<file path="src/rtl/spi_reg_controller.sv">
// SPI register-access controller: turns received SPI bytes into req/ack register
// reads and writes, and returns read data through the peripheral's tx load port.
module spi_reg_controller #(
  parameter int         BUS_TIMEOUT = 16,
  parameter logic [7:0] RD_ERR_BYTE = 8'hEE
) (
  input  logic       i_clk,
  input  logic       i_rst_n,
  input  logic       i_rxDataValid,
  input  logic [7:0] i_rxData,
  output logic       o_txDataValid,
  output logic [7:0] o_txData,
  input  logic       i_spiCs_n,
  output logic       o_busReq,
  output logic       o_busWe,
  output logic [6:0] o_busAddr,
  output logic [7:0] o_busWdata,
  input  logic       i_busAck,
  input  logic [7:0] i_busRdata,
  output logic       o_busy,
  output logic       o_err
);

  localparam logic [2:0] S_IDLE    = 3'd0;
  localparam logic [2:0] S_CMD     = 3'd1;
  localparam logic [2:0] S_WR_WAIT = 3'd2;
  localparam logic [2:0] S_WR_BUS  = 3'd3;
  localparam logic [2:0] S_RD_BUS  = 3'd4;
  localparam logic [2:0] S_RD_LOAD = 3'd5;
  localparam logic [2:0] S_RD_WAIT = 3'd6;

  localparam int               CNT_W    = $clog2(BUS_TIMEOUT);
  localparam logic [CNT_W-1:0] CNT_LAST = CNT_W'(BUS_TIMEOUT - 1);
  localparam logic [CNT_W-1:0] CNT_ONE  = CNT_W'(1);

  logic             r_cs_meta, r_cs_sync, r_cs_prev;
  logic [2:0]       r_state;
  logic [6:0]       r_addr;
  logic             r_bus_req, r_bus_we;
  logic [6:0]       r_bus_addr;
  logic [7:0]       r_bus_wdata;
  logic [CNT_W-1:0] r_cnt;
  logic             r_tx_valid;
  logic [7:0]       r_tx_data;
  logic             r_err, r_busy;

  logic       w_cs_fall, w_cs_high, w_ack, w_timeout, w_bus_done;
  logic [2:0] w_state_nxt;
  logic       w_issue, w_issue_we;
  logic [6:0] w_issue_addr, w_addr_nxt;
  logic [7:0] w_issue_wdata, w_tx_byte;
  logic       w_tx_load, w_overrun;

  assign w_cs_fall  = r_cs_prev & ~r_cs_sync;
  assign w_cs_high  = r_cs_sync;
  assign w_ack      = r_bus_req & i_busAck;
  assign w_timeout  = r_bus_req & ~i_busAck & (r_cnt == CNT_LAST);
  assign w_bus_done = w_ack | w_timeout;

  // Chip select is asynchronous: two sync flops plus a delayed copy for edge detect
  always_ff @(posedge i_clk or negedge i_rst_n) begin
    if (!i_rst_n) begin
      r_cs_meta <= 1'b1;
      r_cs_sync <= 1'b1;
      r_cs_prev <= 1'b1;
    end else begin
      r_cs_meta <= i_spiCs_n;
      r_cs_sync <= r_cs_meta;
      r_cs_prev <= r_cs_sync;
    end
  end

  // A CS release still lets the current rx byte be latched, but then forces IDLE
  always_comb begin
    w_state_nxt   = r_state;
    w_issue       = 1'b0;
    w_issue_we    = 1'b0;
    w_issue_addr  = r_addr;
    w_issue_wdata = r_bus_wdata;
    w_addr_nxt    = r_addr;
    w_tx_load     = 1'b0;
    w_tx_byte     = r_tx_data;
    w_overrun     = 1'b0;
    case (r_state)
      S_IDLE: begin
        if (w_cs_fall) w_state_nxt = S_CMD;
        else           w_state_nxt = S_IDLE;
      end
      S_CMD: begin
        if (i_rxDataValid) begin
          w_addr_nxt = i_rxData[6:0];
          if (w_cs_high) begin
            w_state_nxt = S_IDLE;
          end else if (i_rxData[7]) begin
            w_state_nxt  = S_RD_BUS;
            w_issue      = 1'b1;
            w_issue_addr = i_rxData[6:0];
          end else begin
            w_state_nxt = S_WR_WAIT;
          end
        end else if (w_cs_high) begin
          w_state_nxt = S_IDLE;
        end else begin
          w_state_nxt = S_CMD;
        end
      end
      S_WR_WAIT: begin
        if (w_cs_high) begin
          w_state_nxt = S_IDLE;
        end else if (i_rxDataValid) begin
          w_state_nxt   = S_WR_BUS;
          w_issue       = 1'b1;
          w_issue_we    = 1'b1;
          w_issue_wdata = i_rxData;
        end else begin
          w_state_nxt = S_WR_WAIT;
        end
      end
      S_WR_BUS: begin
        w_overrun = i_rxDataValid;
        if (w_cs_high) begin
          w_state_nxt = S_IDLE;
        end else if (w_bus_done) begin
          w_addr_nxt  = r_addr + 7'd1;
          w_state_nxt = S_WR_WAIT;
        end else begin
          w_state_nxt = S_WR_BUS;
        end
      end
      S_RD_BUS: begin
        w_overrun = i_rxDataValid;
        if (w_cs_high) begin
          w_state_nxt = S_IDLE;
        end else if (w_ack) begin
          w_tx_load   = 1'b1;
          w_tx_byte   = i_busRdata;
          w_state_nxt = S_RD_LOAD;
        end else if (w_timeout) begin
          w_tx_load   = 1'b1;
          w_tx_byte   = RD_ERR_BYTE;
          w_state_nxt = S_RD_LOAD;
        end else begin
          w_state_nxt = S_RD_BUS;
        end
      end
      S_RD_LOAD: begin
        w_overrun  = i_rxDataValid;
        w_addr_nxt = r_addr + 7'd1;
        if (w_cs_high) w_state_nxt = S_IDLE;
        else           w_state_nxt = S_RD_WAIT;
      end
      S_RD_WAIT: begin
        if (w_cs_high) begin
          w_state_nxt = S_IDLE;
        end else if (i_rxDataValid) begin
          w_state_nxt = S_RD_BUS;
          w_issue     = 1'b1;
        end else begin
          w_state_nxt = S_RD_WAIT;
        end
      end
      default: w_state_nxt = S_IDLE;
    endcase
  end

  // FSM, address pointer and the tx/status output registers
  always_ff @(posedge i_clk or negedge i_rst_n) begin
    if (!i_rst_n) begin
      r_state    <= S_IDLE;
      r_addr     <= 7'd0;
      r_tx_valid <= 1'b0;
      r_tx_data  <= 8'd0;
      r_err      <= 1'b0;
      r_busy     <= 1'b0;
    end else begin
      r_state    <= w_state_nxt;
      r_addr     <= w_addr_nxt;
      r_tx_valid <= w_tx_load;
      r_tx_data  <= w_tx_byte;
      r_err      <= w_timeout | w_overrun;
      r_busy     <= (w_state_nxt != S_IDLE);
    end
  end

  // Bus master: request survives an FSM abort so the req/ack handshake always completes
  always_ff @(posedge i_clk or negedge i_rst_n) begin
    if (!i_rst_n) begin
      r_bus_req   <= 1'b0;
      r_bus_we    <= 1'b0;
      r_bus_addr  <= 7'd0;
      r_bus_wdata <= 8'd0;
      r_cnt       <= '0;
    end else if (w_issue) begin
      r_bus_req   <= 1'b1;
      r_bus_we    <= w_issue_we;
      r_bus_addr  <= w_issue_addr;
      r_bus_wdata <= w_issue_wdata;
      r_cnt       <= '0;
    end else if (w_bus_done) begin
      r_bus_req <= 1'b0;
      r_cnt     <= '0;
    end else if (r_bus_req) begin
      r_cnt <= r_cnt + CNT_ONE;
    end else begin
      r_cnt <= r_cnt;
    end
  end

  assign o_txDataValid = r_tx_valid;
  assign o_txData      = r_tx_data;
  assign o_busReq      = r_bus_req;
  assign o_busWe       = r_bus_we;
  assign o_busAddr     = r_bus_addr;
  assign o_busWdata    = r_bus_wdata;
  assign o_busy        = r_busy;
  assign o_err         = r_err;

endmodule

</file>
<file path="config.mk">
export PLATFORM = asap7
export DESIGN_NAME = spi_reg_controller
export DESIGN_NICKNAME = d
export VERILOG_FILES = /design/src/rtl/spi_reg_controller.sv
export SDC_FILE = /design/constraint.sdc
export NUM_CORES = 1
export LEC_CHECK = 0
export ABC_AREA = 1
export BUFFER_PORTS_ARGS = -buffer_cell BUFx2_ASAP7_75t_R
export CAP_MARGIN = 15
export CORE_AREA = 1 1 10.5 11.6
export CORNER = BC
export DETAILED_ROUTE_END_ITERATION = 12
export DIE_AREA = 0 0 11.5 12.6
export PLACE_DENSITY = 0.57
export SLEW_MARGIN = 20
export SYNTH_ARGS = -nofsm -noshare
export SYNTH_HDL_FRONTEND = slang
export SYNTH_SLANG_ARGS = --single-unit
export TNS_END_PERCENT = 20
</file>
<file path="constraint.sdc">
# times in ps, capacitances in fF
create_clock -name i_clk -period 200 [get_ports i_clk]
set_input_delay 0 -clock i_clk [delete_from_list [all_inputs] [get_ports i_clk]]
set_output_delay 0 -clock i_clk [all_outputs]
set_load 5 [all_outputs]
</file>
Yosys cells after proc, flatten, opt, wreduce, memory -nomap -nowiden

Cells that the tools add are included.
Widths: inputs -> output; s select.

Add/subtract/negate cells: 2
Multipliers: 0
Div/mod/pow operators: 0
$lt $le $gt $ge: 0
Equal/unequal tests: 10
Shift operators: 0
Muxes and demuxes: 43
Bitwise operators: 8
Reductions and logical operators: 11

Operator list:

| operator            | number |
|---|---|
| $mux 7              | 7 |
| $pmux 3 s7          | 1 |
| $pmux 7 s3          | 1 |
| $mux 1              | 19 |
| $mux 3              | 6 |
| $mux 8              | 2 |
| $mux 4              | 3 |
| $eq 3x3->1 const B  | 3 |
| $reduce_bool 3->1   | 3 |
| $reduce_and 4->1    | 2 |
| $add 7x1->7 const B | 1 |
| $eq 3x2->1 const B  | 2 |
| $mux 2              | 3 |
| $ne 2x2->1 const B  | 3 |
| $add 4x1->4 const B | 1 |
| $and 1x1->1         | 4 |
| $eq 4x4->1 const B  | 1 |
| $reduce_bool 2->1   | 2 |
| $eq 3x1->1 const B  | 1 |
| $logic_not 3->1     | 1 |
| $reduce_and 3->1    | 1 |
| $reduce_or 3->1     | 1 |
| $not 1->1           | 2 |
| $or 1x1->1          | 2 |
| 2 further kinds     | 2 |

Bits in registers: 45
Latch bits: 0
RAM bits: 0
Bits in read-only memories: 0
Input port bits: 21
Memories: 0

Longest topological paths before layout

Gate-level depths: netlist of the first run.

Word-level depth: 8
Depth in mapped cells: 9
Gate-level depth less buffers: 8

Worst setup path after synthesis of the first run

OpenSTA, ideal clock, no wires.

Path kind: reg-to-reg
From: register r_state[1]
To: register r_cnt[0]
Library setup time: 15.3 ps
Arrival: 166.3 ps
Required time: 184.7 ps
Path slack: 18.4 ps
Cell stages (with the launch flop): 8
Clock period less this slack: 181.6 ps
Cells stage by stage: DFFASRHQNx1 -> INVx4 -> NAND2x2 -> NOR2x2 -> AOI21x1 -> BUFx6f -> AOI21x1 -> AOI21x1

Word-level cells in the longest chain between the ends: 4
Elaborated cells on any way between the ends: 7
Those cells by class: eq/ne: 3; mux: 2; reduce/logical: 2

RTL lines:

| what                                                         | RTL line | source |
|---|---|---|
| from (decl)                                                  | 37       | `logic [2:0] r_state;` |
| from (signal assigned)                                       | 176      | `r_state <= w_state_nxt;` |
| $eq 3x3->1 / $eq 3x2->1 (equally long branches)              | 84       | `case (r_state)` |
| $reduce_or 2->1 (no line)                                    | n/a      |  |
| $pmux 1 s2 *                                                 | 84       |  |
| $reduce_bool 3->1 (no line) / $mux 4 (equally long branches) | n/a      |  |
| to (signal assigned)                                         | 203      | `r_cnt <= r_cnt + CNT_ONE;` |
| to (signal assigned)                                         | 205      | `r_cnt <= r_cnt;` |
| to (decl)                                                    | 42       | `logic [CNT_W-1:0] r_cnt;` |

Every way passes the cells marked *; elsewhere a longest branch is shown, timed or not.
A chain may end at the register's enable or synchronous reset.

Final worst setup path of the first run

From: register r_cs_sync
To: register r_bus_req, in the netlist o_busReq

Word-level cells in the longest chain between the ends: 4
Elaborated cells on any way between the ends: 6
Those cells by class: mux: 5; reduce/logical: 1

RTL lines:

| what                                               | RTL line | source |
|---|---|---|
| from (decl)                                        | 36       | `logic r_cs_meta, r_cs_sync, r_cs_prev;` |
| from (signal assigned)                             | 68       | `r_cs_sync <= r_cs_meta;` |
| $mux 1                                             | 92       | `if (w_cs_high) begin` |
| $mux 1                                             | 90       | `if (i_rxDataValid) begin` |
| $pmux 1 s2 *                                       | 84       |  |
| $mux 1 / $reduce_bool 2->1 (equally long branches) | n/a      |  |
| to (signal assigned)                               | 188      | `r_bus_req <= 1'b0;` |
| to (signal assigned)                               | 194      | `r_bus_req <= 1'b1;` |
| to (signal assigned)                               | 200      | `r_bus_req <= 1'b0;` |
| to (decl)                                          | 39       | `logic r_bus_req, r_bus_we;` |

Marked as above.

==> flow_summary.json, run 1 <==
{
  "synth.distinct_cells": 32,
  "dr_wl_m4_um": 51,
  "final_common_cell": "BUFx2",
  "grt_max_degree": 28,
  "vias_per_cell": 5.48,
  "yosysSeqAreaShare_pct": 44.6,
  "gp_congestion": 0.544,
  "antennaDiodeCount": 0,
  "wl_um": 778,
  "fin_crit_sh_pct": 95.0,
  "dr_wl_m3_um": 405,
  "port_buffers": 48,
  "dr_total_vias": 2802,
  "path_cells": "NAND2x2, NOR2x2, AOI21x1, NAND3x1, NAND2x1",
  "switching_power_w": 0.000651,
  "total_power_w": 0.00149,
  "synthCells": 266,
  "cap_violations": 0,
  "power_frac_clock_pct": 12.2,
  "skew_ps": 5.91,
  "design.core.area_sq_um": 97.0,
  "synth_seq_cells": 45,
  "arrival_ps": 218,
  "drive_above_1_share_pct": 38.9,
  "cts_tree": "built",
  "relSlewSlack_pct": 69.7,
  "cts_resized": 0,
  "areaGrowthSynthToFinish_pct": 34.9,
  "synthArstFlopShare_pct": 100,
  "status": "complete, no violations",
  "cts.path.max_buffers": 2,
  "leakage_nw": 25.9,
  "dieArea_sq_um": 145,
  "startpoint_type": "register",
  "hold_class": "primary input to register",
  "clkTransAtPathRegs_ps": 36,
  "seq_power_share_pct": 36.0,
  "grt_first_pass_wirelength_mm": 1.31,
  "worstPathMaxFanout": 5,
  "ant_nets": 0,
  "initial_utilization_pct": 39.5,
  "fp.dieW_um": 11.5,
  "comb_power_share_pct": 51.8,
  "criticalPathCategory": "register to register",
  "die_h_um": 12.6,
  "max_freq_mhz": 5260,
  "yosys_warnings": 1,
  "final_hold_viol_count": 0,
  "clockRootBuffer": "BUFx2",
  "cts.sinks": 45,
  "avgRoutedWirePerCell_um": 1.52,
  "layout_min_cycle_time_ps": 190,
  "p_int_w": 0.000841,
  "drv_slew": 0,
  "worst_setup_path_end_kind": "register",
  "drtPass1Iterations": 3,
  "drc": 0,
  "layout.nets": 455,
  "drt-initial-drc-count": 46,
  "cts-htree-levels": 2,
  "max_stage_delay_ps": 67,
  "p_sw_share_pct": 43.6,
  "place_hpwl_um": 546,
  "cellPowerDensity_mw_per_mm2": 28900,
  "grtUsageTotal_pct": 6.91,
  "synth.avg_cell_area_sq_um": 0.144,
  "vdd_drop_max_mv": 8.07,
  "yosys_most_used_dff": "DFFASRHQNx1",
  "slowest_stage": "DFFASRHQNx1",
  "ios": 49,
  "grt_overflow": 0,
  "netlist_area_sq_um": 38.3,
  "finalSetupViolations": 0,
  "rsz0062_at_grt": "false",
  "row_count": 38,
  "setup_tns_ps": 0,
  "clock_latency_ps": 44,
  "worst_slew_pin_slew_ps": 96.9,
  "cp.required_ps": 228,
  "grt_pass1_vias": 2785,
  "cts_buffers": 5,
  "final_cell_mix": "119 x BUFx2, 50 x INVx1, 45 x DFFASRHQNx1, 45 x TIEHIx1, 37 x NAND2x1",
  "nFillCells": 568,
  "wl_m2_um": 298,
  "post-route-util_pct": 53.2
}
-- critical path, delay by kind of cell (launching register included) --
kind            cells  cell delay [ps]
compound gates      1               28
flops               1               67
simple gates        4               77
-- synth_stat cells (all sizes together), types with 4 or more instances --
master | number | area share [%]
INV | 57 | 7.0
DFFASRHQN | 45 | 45
NAND2 | 41 | 10
NOR2 | 24 | 5.9
AOI21 | 14 | 4.3
OAI21 | 13 | 4.0
AND3 | 10 | 2.6
AO21 | 10 | 2.3
BUF | 8 | 2.6
AOI22 | 7 | 2.7
NAND3 | 6 | 2.9
OA22 | 6 | 2.3
NOR3 | 5 | 2.1
XOR2 | 5 | 2.1
AND2 | 4 | 1.1
OAI22 | 4 | 1.5
-- flip-flops by register name, indices dropped and copies added (netlist names) --
| name | flops |
|---|---|
| r_cs_prev | 1 |
| o_busWdata | 8 |
| o_busAddr | 7 |
| o_busWe | 1 |
| o_busy | 1 |
| o_txData | 8 |
| r_addr | 7 |
| o_txDataValid | 1 |
| r_cs_sync | 1 |
| o_err | 1 |
| r_cs_meta | 1 |
| r_cnt | 4 |
| r_state | 3 |
| o_busReq | 1 |
-- power groups by stage --
stage          Combinational, W  Sequential, W  Clock [W]
6_report               0.000772       0.000538   0.000182
5_1_grt                0.000810       0.000545   0.000194
4_1_cts                0.000770       0.000542   0.000185
3_5_place_dp           0.000727       0.000551          0
3_3_place_gp           0.000725       0.000550          0
2_1_floorplan          0.000580       0.000547          0
-- timing repair --
| item | 4_1_cts | 5_1_grt |
|---|---|---|
| setup buffers | 0 | 1 |
| endpoints found under the setup margin | 0 | 19 |
| hold buffers | 66 | 0 |
| hold endpoints to repair | 60 | 0 |
-- layer usage --
layer / share of wire [%] / track usage (%) / vias to the layer above
M1: - / - / 1118
M7: 0 / 0 / -
M4: 6.6 / 2.51 / 25
M5: 2.8 / 1.93 / 0
M3: 52 / 14.8 / 107
M2: 38 / 14.4 / 1552
M6: 0 / 0 / 0
-- layout make-up --
type                       instances  area, sq um  share of cell area [%]
inverter                          57         2.68                    5.20
sequential                        45         17.1                    33.1
tap                               76         2.22                    4.29
tie                               45         1.97                    3.81
multi-input combinational        155         17.5                    33.9
clock inverter                     2        0.160                   0.311
clock buffer                       6        0.539                    1.05
timing repair buffer             125         9.51                    18.4
-- per-stage QoR --
stage / cells / hold slack (ps) / worst slack, ps / cell area, sq um
after floorplan: 310 / -25.8 / 18.4 / 40.2
after global placement: 436 / 1.04 / 9.94 / 46.0
after detailed placement: 436 / 1.14 / 9.20 / 46.0
after CTS: 510 / 1.68 / 2.67 / 51.5
after global routing: 511 / 0.784 / 2.44 / 51.6
final: 511 / 0.928 / 10.0 / 51.6
-- logic make-up after synthesis --
| kind of cell | share of synthesized area (%) |
|---|---|
| simple gates | 24.8 |
| xor+xnor | 2.93 |
| flops | 44.6 |
| compound gates | 17.9 |
| other cells | 0.114 |
| buf+inv | 9.60 |
-- worst paths after layout --
kind / from / endpoint / slack [ps] / cells past startpoint
min reg2reg: r_cs_meta / r_cs_sync / 31 / 1
max in group asynchronous: i_rst_n / r_cs_sync / 136 / 5
min: i_rxData[4] / o_busAddr[4] / 0.9 / 6
min in group asynchronous: i_rst_n / r_addr[0] / 6 / 6
max reg2reg: r_cs_sync / o_busReq / 10 / 5
max: r_cs_sync / o_busReq / 10 / 5
Note: power is estimated with default switching activity, not from simulation.
==> inputs of run 2 (changes only) <==
--- a/config.mk
+++ b/config.mk
@@ -12,6 +12,7 @@
 export CORNER = BC
 export DETAILED_ROUTE_END_ITERATION = 12
 export DIE_AREA = 0 0 11.5 12.6
+export MAX_ROUTING_LAYER = M5
 export PLACE_DENSITY = 0.57
 export SLEW_MARGIN = 20
 export SYNTH_ARGS = -nofsm -noshare
==> run 2 against run 1 <==
  * Combinational power is essentially flat
  * Via count shrank 3.3%
  * Cell count is the same
  * Critical endpoint is now r_addr[5]
  * Sequential share of layout area is essentially flat
  * Die area is the same
  * Worst setup slack lost 0.55 ps
  * Hold slack gained 1.1 ps
  * Flip-flop and latch count is the same
  * Non-clock buffer count is the same
==> flow_summary.json, run 2 (synthesized netlist as in run 1, its figures left out) <==
{
  "status": "complete, no violations",
  "ff2ff_path_depth": 6,
  "hold_class": "primary input to register",
  "final_common_cell": "BUFx2",
  "post-route-util_pct": 53.2,
  "fin_crit_sh_pct": 95.3,
  "vias_per_cell": 5.30,
  "arrival_ps": 219,
  "cts_resized": 0,
  "rrSetupSlack_ps": 9,
  "row_count": 38,
  "clock_latency_ps": 42,
  "wl_um": 738,
  "fp.dieW_um": 11.5,
  "drv_slew": 0,
  "port_buffers": 48,
  "finalSetupViolations": 0,
  "total_power_w": 0.00148,
  "cts_tree": "built",
  "antennaDiodeCount": 0,
  "dieArea_sq_um": 145,
  "relSlewSlack_pct": 68.9,
  "vdd_drop_max_mv": 8.56,
  "placed_cells": 436,
  "leakage_nw": 25.9,
  "nFillCells": 559,
  "worstPathMaxFanout": 10,
  "cts_buffers": 5,
  "hold_path_depth": 5,
  "layout.nets": 455,
  "drtPass1Iterations": 3,
  "multi_input_area_sq_um": 17.5,
  "cts.sinks": 45,
  "seqCellArea_sq_um": 17.1,
  "worst_slew_pin_slew_ps": 99.6,
  "grt_pass1_vias": 2741,
  "rsz0062_at_grt": "false",
  "gp_congestion": 0.561,
  "drive_above_1_share_pct": 38.9,
  "worst_setup_path_end_kind": "register",
  "max_freq_mhz": 5250,
  "hold-path-endpoint": "o_txData[0]",
  "place_hpwl_um": 544,
  "ant_nets": 0,
  "cts-htree-levels": 2,
  "clockRootBuffer": "BUFx2",
  "final_hold_viol_count": 0,
  "grt_max_degree": 28,
  "avgRoutedWirePerCell_um": 1.44,
  "cts.path.max_buffers": 2,
  "criticalPathCategory": "register to register",
  "initial_utilization_pct": 39.5,
  "areaGrowthSynthToFinish_pct": 34.9,
  "clkTransAtPathRegs_ps": 31,
  "final_cell_mix": "120 x BUFx2, 50 x INVx1, 45 x DFFASRHQNx1, 45 x TIEHIx1, 37 x NAND2x1",
  "skew_ps": 4.64,
  "die_h_um": 12.6,
  "grtUsageTotal_pct": 8.65,
  "layout.cells.non_filler": 511,
  "hp-start": "i_busRdata[0]",
  "cp.required_ps": 228,
  "cellPowerDensity_mw_per_mm2": 28700,
  "design.core.area_sq_um": 97.0,
  "layout_min_cycle_time_ps": 191,
  "r2r_end": "r_addr[5]",
  "timing.rr.start": "r_state[2]",
  "setup_tns_ps": 0,
  "cap_violations": 0,
  "grt_first_pass_wirelength_mm": 1.28,
  "grt_overflow": 0,
  "drc": 0,
  "drt-initial-drc-count": 60,
  "dr_total_vias": 2709,
  "startpoint_type": "register",
  "ios": 49
}
==> run 2: cell count changes in the layout (fill, tap and decap cells not counted), sizes merged <==
cell / delta
BUF: +1
INV: -1
==> run 2: critical path, stage by stage, from the launching register on <==
cell,delay [ps]
DFFASRHQNx1,67
INVx2,24
AND3x2,29
NOR2x2,22
NAND2x1,15
NAND2x1,9
OAI21x1,10
==> run 2: how the worst max path moves through the flow <==
stage,startpoint,end,slack [ps],cells after the start
final,r_state[2],r_addr[5],9,6
after floorplan,r_state[1],r_cnt[0],18,7
after global placement,r_state[0],o_busAddr[3],10,7
after detailed placement,r_state[0],r_addr[3],10,9
after global routing,r_state[2],r_addr[5],2,6
after CTS,r_state[0],o_busReq,5,6
==> run 2: repair_timing <==
item	in CTS	in global routing
setup buffers	0	1
endpoints found under the setup margin	0	11
hold buffers	65	1
hold endpoints to repair	60	1
==> run 2: cell type report <==
cell class / instances / area share, %
tie cells: 45 / 3.81
clock inverters: 1 / 0.141
multi-input cells: 155 / 33.9
clock buffers: 7 / 1.19
flip-flops and latches: 45 / 33.1
well taps: 76 / 4.30
inverters: 57 / 5.20
repair buffers: 125 / 18.4
==> run 2: per-stage QoR <==
| step | hold slack (ps) | setup WS, ps | area, sq um |
|---|---|---|---|
| global placement | 1.04 | 9.97 | 46.0 |
| detailed placement | 1.15 | 10.4 | 46.0 |
| CTS | 0.251 | 5.33 | 51.4 |
| floorplan | -25.8 | 18.4 | 40.2 |
| finish | 2.01 | 9.50 | 51.6 |
| global route | 0.208 | 1.86 | 51.6 |
==> run 2: power by group <==
group          total [W]  switching [W]  leakage, nW  internal (W)
Sequential      0.000537      0.0000786         4.94      0.000459
Combinational   0.000770       0.000451         20.5      0.000319
Clock           0.000175       0.000110        0.462     0.0000657
==> run 2: metal layers <==
metal,global-route usage [%],routed length [um],part of all wire (%)
M2,14.8,299,41
M3,13.8,381,52
M4,1.99,39,5.3
M5,1.74,18,2.4
M6,-,0,0
M7,-,0,0
==> inputs of run 3 (changes only) <==
--- a/config.mk
+++ b/config.mk
@@ -6,14 +6,14 @@
 export NUM_CORES = 1
 export LEC_CHECK = 0
 export ABC_AREA = 1
-export BUFFER_PORTS_ARGS = -buffer_cell BUFx2_ASAP7_75t_R
-export CAP_MARGIN = 15
+export CAP_MARGIN = 20
 export CORE_AREA = 1 1 10.5 11.6
 export CORNER = BC
 export DETAILED_ROUTE_END_ITERATION = 12
 export DIE_AREA = 0 0 11.5 12.6
+export DONT_BUFFER_PORTS = 1
 export MAX_ROUTING_LAYER = M5
-export PLACE_DENSITY = 0.57
+export PLACE_DENSITY = 0.53
 export SLEW_MARGIN = 20
 export SYNTH_ARGS = -nofsm -noshare
 export SYNTH_HDL_FRONTEND = slang
==> run 3 against run 2 <==
  * Hold slack improved by 0.31 ps
  * Core utilization decreased by 1.8 points
  * Fmax is 4.6% higher
  * Power decreased by 1.9%
  * Sequential power is essentially flat
  * Clock skew is 0.66 ps lower
  * Global-route usage hardly changed
  * Flip-flop and latch count unchanged
  * Clock power is 26% higher
  * Critical path type unchanged
==> flow_summary.json, run 3 (synthesized netlist as in run 1, its figures left out) <==
{
  "drc": 0,
  "cts.sinks": 45,
  "nFillCells": 527,
  "path_cells": "BUFx3, INVx4, NAND2x2, NOR2x2, AOI21x1, BUFx3, NAND2x1, NAND2x1",
  "max_freq_mhz": 5490,
  "drtPass1Iterations": 3,
  "clockRootBuffer": "BUFx2",
  "finalSetupViolations": 0,
  "fp.dieW_um": 11.5,
  "multi_input_area_sq_um": 17.5,
  "hold_path_depth": 5,
  "total_power_w": 0.00145,
  "hold-path-endpoint": "o_txData[4]",
  "r2r_end": "o_busAddr[2]",
  "startpoint_type": "register",
  "worst_slew_pin_slew_ps": 94.5,
  "drive_above_1_share_pct": 34.8,
  "slowest_stage": "DFFASRHQNx1",
  "cts.path.max_buffers": 2,
  "ant_nets": 0,
  "cts_tree": "built",
  "cts-htree-levels": 2,
  "final_cell_mix": "87 x BUFx2, 50 x INVx1, 45 x DFFASRHQNx1, 45 x TIEHIx1, 37 x NAND2x1",
  "antennaDiodeCount": 0,
  "cts_resized": 0,
  "cp_top_family": "buffers and inverters",
  "grt_max_degree": 27,
  "timing.rr.start": "r_state[1]",
  "leakage_nw": 24.8,
  "vdd_drop_max_mv": 7.45,
  "cp_num_buf_inv": 3,
  "comb_power_share_pct": 47.9,
  "wl_um": 745,
  "final_common_cell": "BUFx2",
  "final_hold_viol_count": 0,
  "p_int_w": 0.000824,
  "initial_utilization_pct": 39.5,
  "dr_wl_m4_um": 53,
  "clock_latency_ps": 41,
  "relSlewSlack_pct": 70.5,
  "grt_first_pass_wirelength_mm": 1.25,
  "layout_min_cycle_time_ps": 182,
  "hold_class": "primary input to register",
  "rsz0062_at_grt": "false",
  "worstPathMaxFanout": 7,
  "skew_ps": 3.97,
  "gp_congestion": 0.569,
  "top_layer": "M5",
  "avgRoutedWirePerCell_um": 1.54,
  "areaGrowthSynthToFinish_pct": 30.4,
  "place_area_sq_um": 42.7,
  "fin_crit_sh_pct": 91.1,
  "ff2ff_path_depth": 8,
  "grt_pass1_vias": 2639,
  "drv_slew": 0,
  "fin_area_sq_um": 49.9,
  "arrival_ps": 211,
  "startpoint": "r_state[1]",
  "clkTransAtPathRegs_ps": 32,
  "seq_power_share_pct": 36.9,
  "setup_tns_ps": 0,
  "dieArea_sq_um": 145,
  "dr_total_vias": 2618,
  "cts_buffers": 5,
  "hp-start": "i_busRdata[4]",
  "die_h_um": 12.6,
  "dr_wl_m3_um": 394,
  "criticalPathCategory": "register to register",
  "switching_power_w": 0.000629,
  "grtUsageTotal_pct": 8.67,
  "cellPowerDensity_mw_per_mm2": 29100,
  "worst_setup_path_end_kind": "register",
  "layout.nets": 428,
  "seqCellArea_sq_um": 17.1,
  "max_stage_delay_ps": 44,
  "power_frac_clock_pct": 15.1,
  "drt-initial-drc-count": 47,
  "p_sw_share_pct": 43.3,
  "row_count": 38,
  "vias_per_cell": 5.41,
  "port_buffers": 0,
  "place_hpwl_um": 536,
  "rrSetupSlack_ps": 18,
  "status": "complete, no violations",
  "grt_overflow": 0,
  "design.core.area_sq_um": 97.0,
  "cap_violations": 0,
  "ios": 49,
  "wl_m2_um": 276,
  "cp.required_ps": 229
}
## run 3: stage by stage
step | setup slack (ps) | hold WS [ps] | utilization, % | std cells
3_3_place_gp | 12.3 | -15.9 | 44.0 | 392
6_report | 17.8 | 2.33 | 51.4 | 484
4_1_cts | 5.76 | 0.339 | 51.1 | 481
5_1_grt | 7.57 | 0.756 | 51.4 | 484
2_1_floorplan | 18.4 | -25.8 | - | 310
3_5_place_dp | 10.4 | -15.8 | 44.0 | 392
## run 3: what timing repair did
item	4_1_cts	5_1_grt
hold endpoints to repair	88	1
setup buffers	0	2
endpoints found under the setup margin	0	11
hold buffers	81	1
## run 3: tightest hold or removal path: stages
cell,delay (ps)
BUFx2,11
BUFx2,12
BUFx2,12
AO22x1,12
BUFx2,12
## run 3: metal layers
layer,track usage [%],vias up
M1,-,1064
M2,13.8,1433
M3,14.5,98
M4,2.32,23
M5,1.68,0
M6,-,0
M7,-,-
## run 3: power groups by stage
stage               combinational (W)  clock [W]  sequential, W
floorplan                    0.000580          0       0.000547
global placement             0.000626          0       0.000550
detailed placement           0.000628          0       0.000552
CTS                          0.000692   0.000225       0.000542
global route                 0.000732   0.000233       0.000546
finish                       0.000696   0.000220       0.000537
## run 3: how the worst max path moves through the flow
stage               slack [ps]            to  cells after the start
floorplan                   18      r_cnt[0]                      7
global placement            12     r_addr[1]                      9
detailed placement          10     r_addr[5]                      6
CTS                          6     r_addr[5]                      6
global route                 8  o_busAddr[2]                      8
finish                      18  o_busAddr[2]                      8
## run 3: area by class of cell
class                      instances  share of cell area, %
timing repair buffer              98                   15.1
inverter                          57                   5.38
sequential                        45                   34.2
clock buffer                       7                   1.67
tap                               76                   4.44
tie                               45                   3.95
multi-input combinational        155                   35.0
clock inverter                     1                  0.175
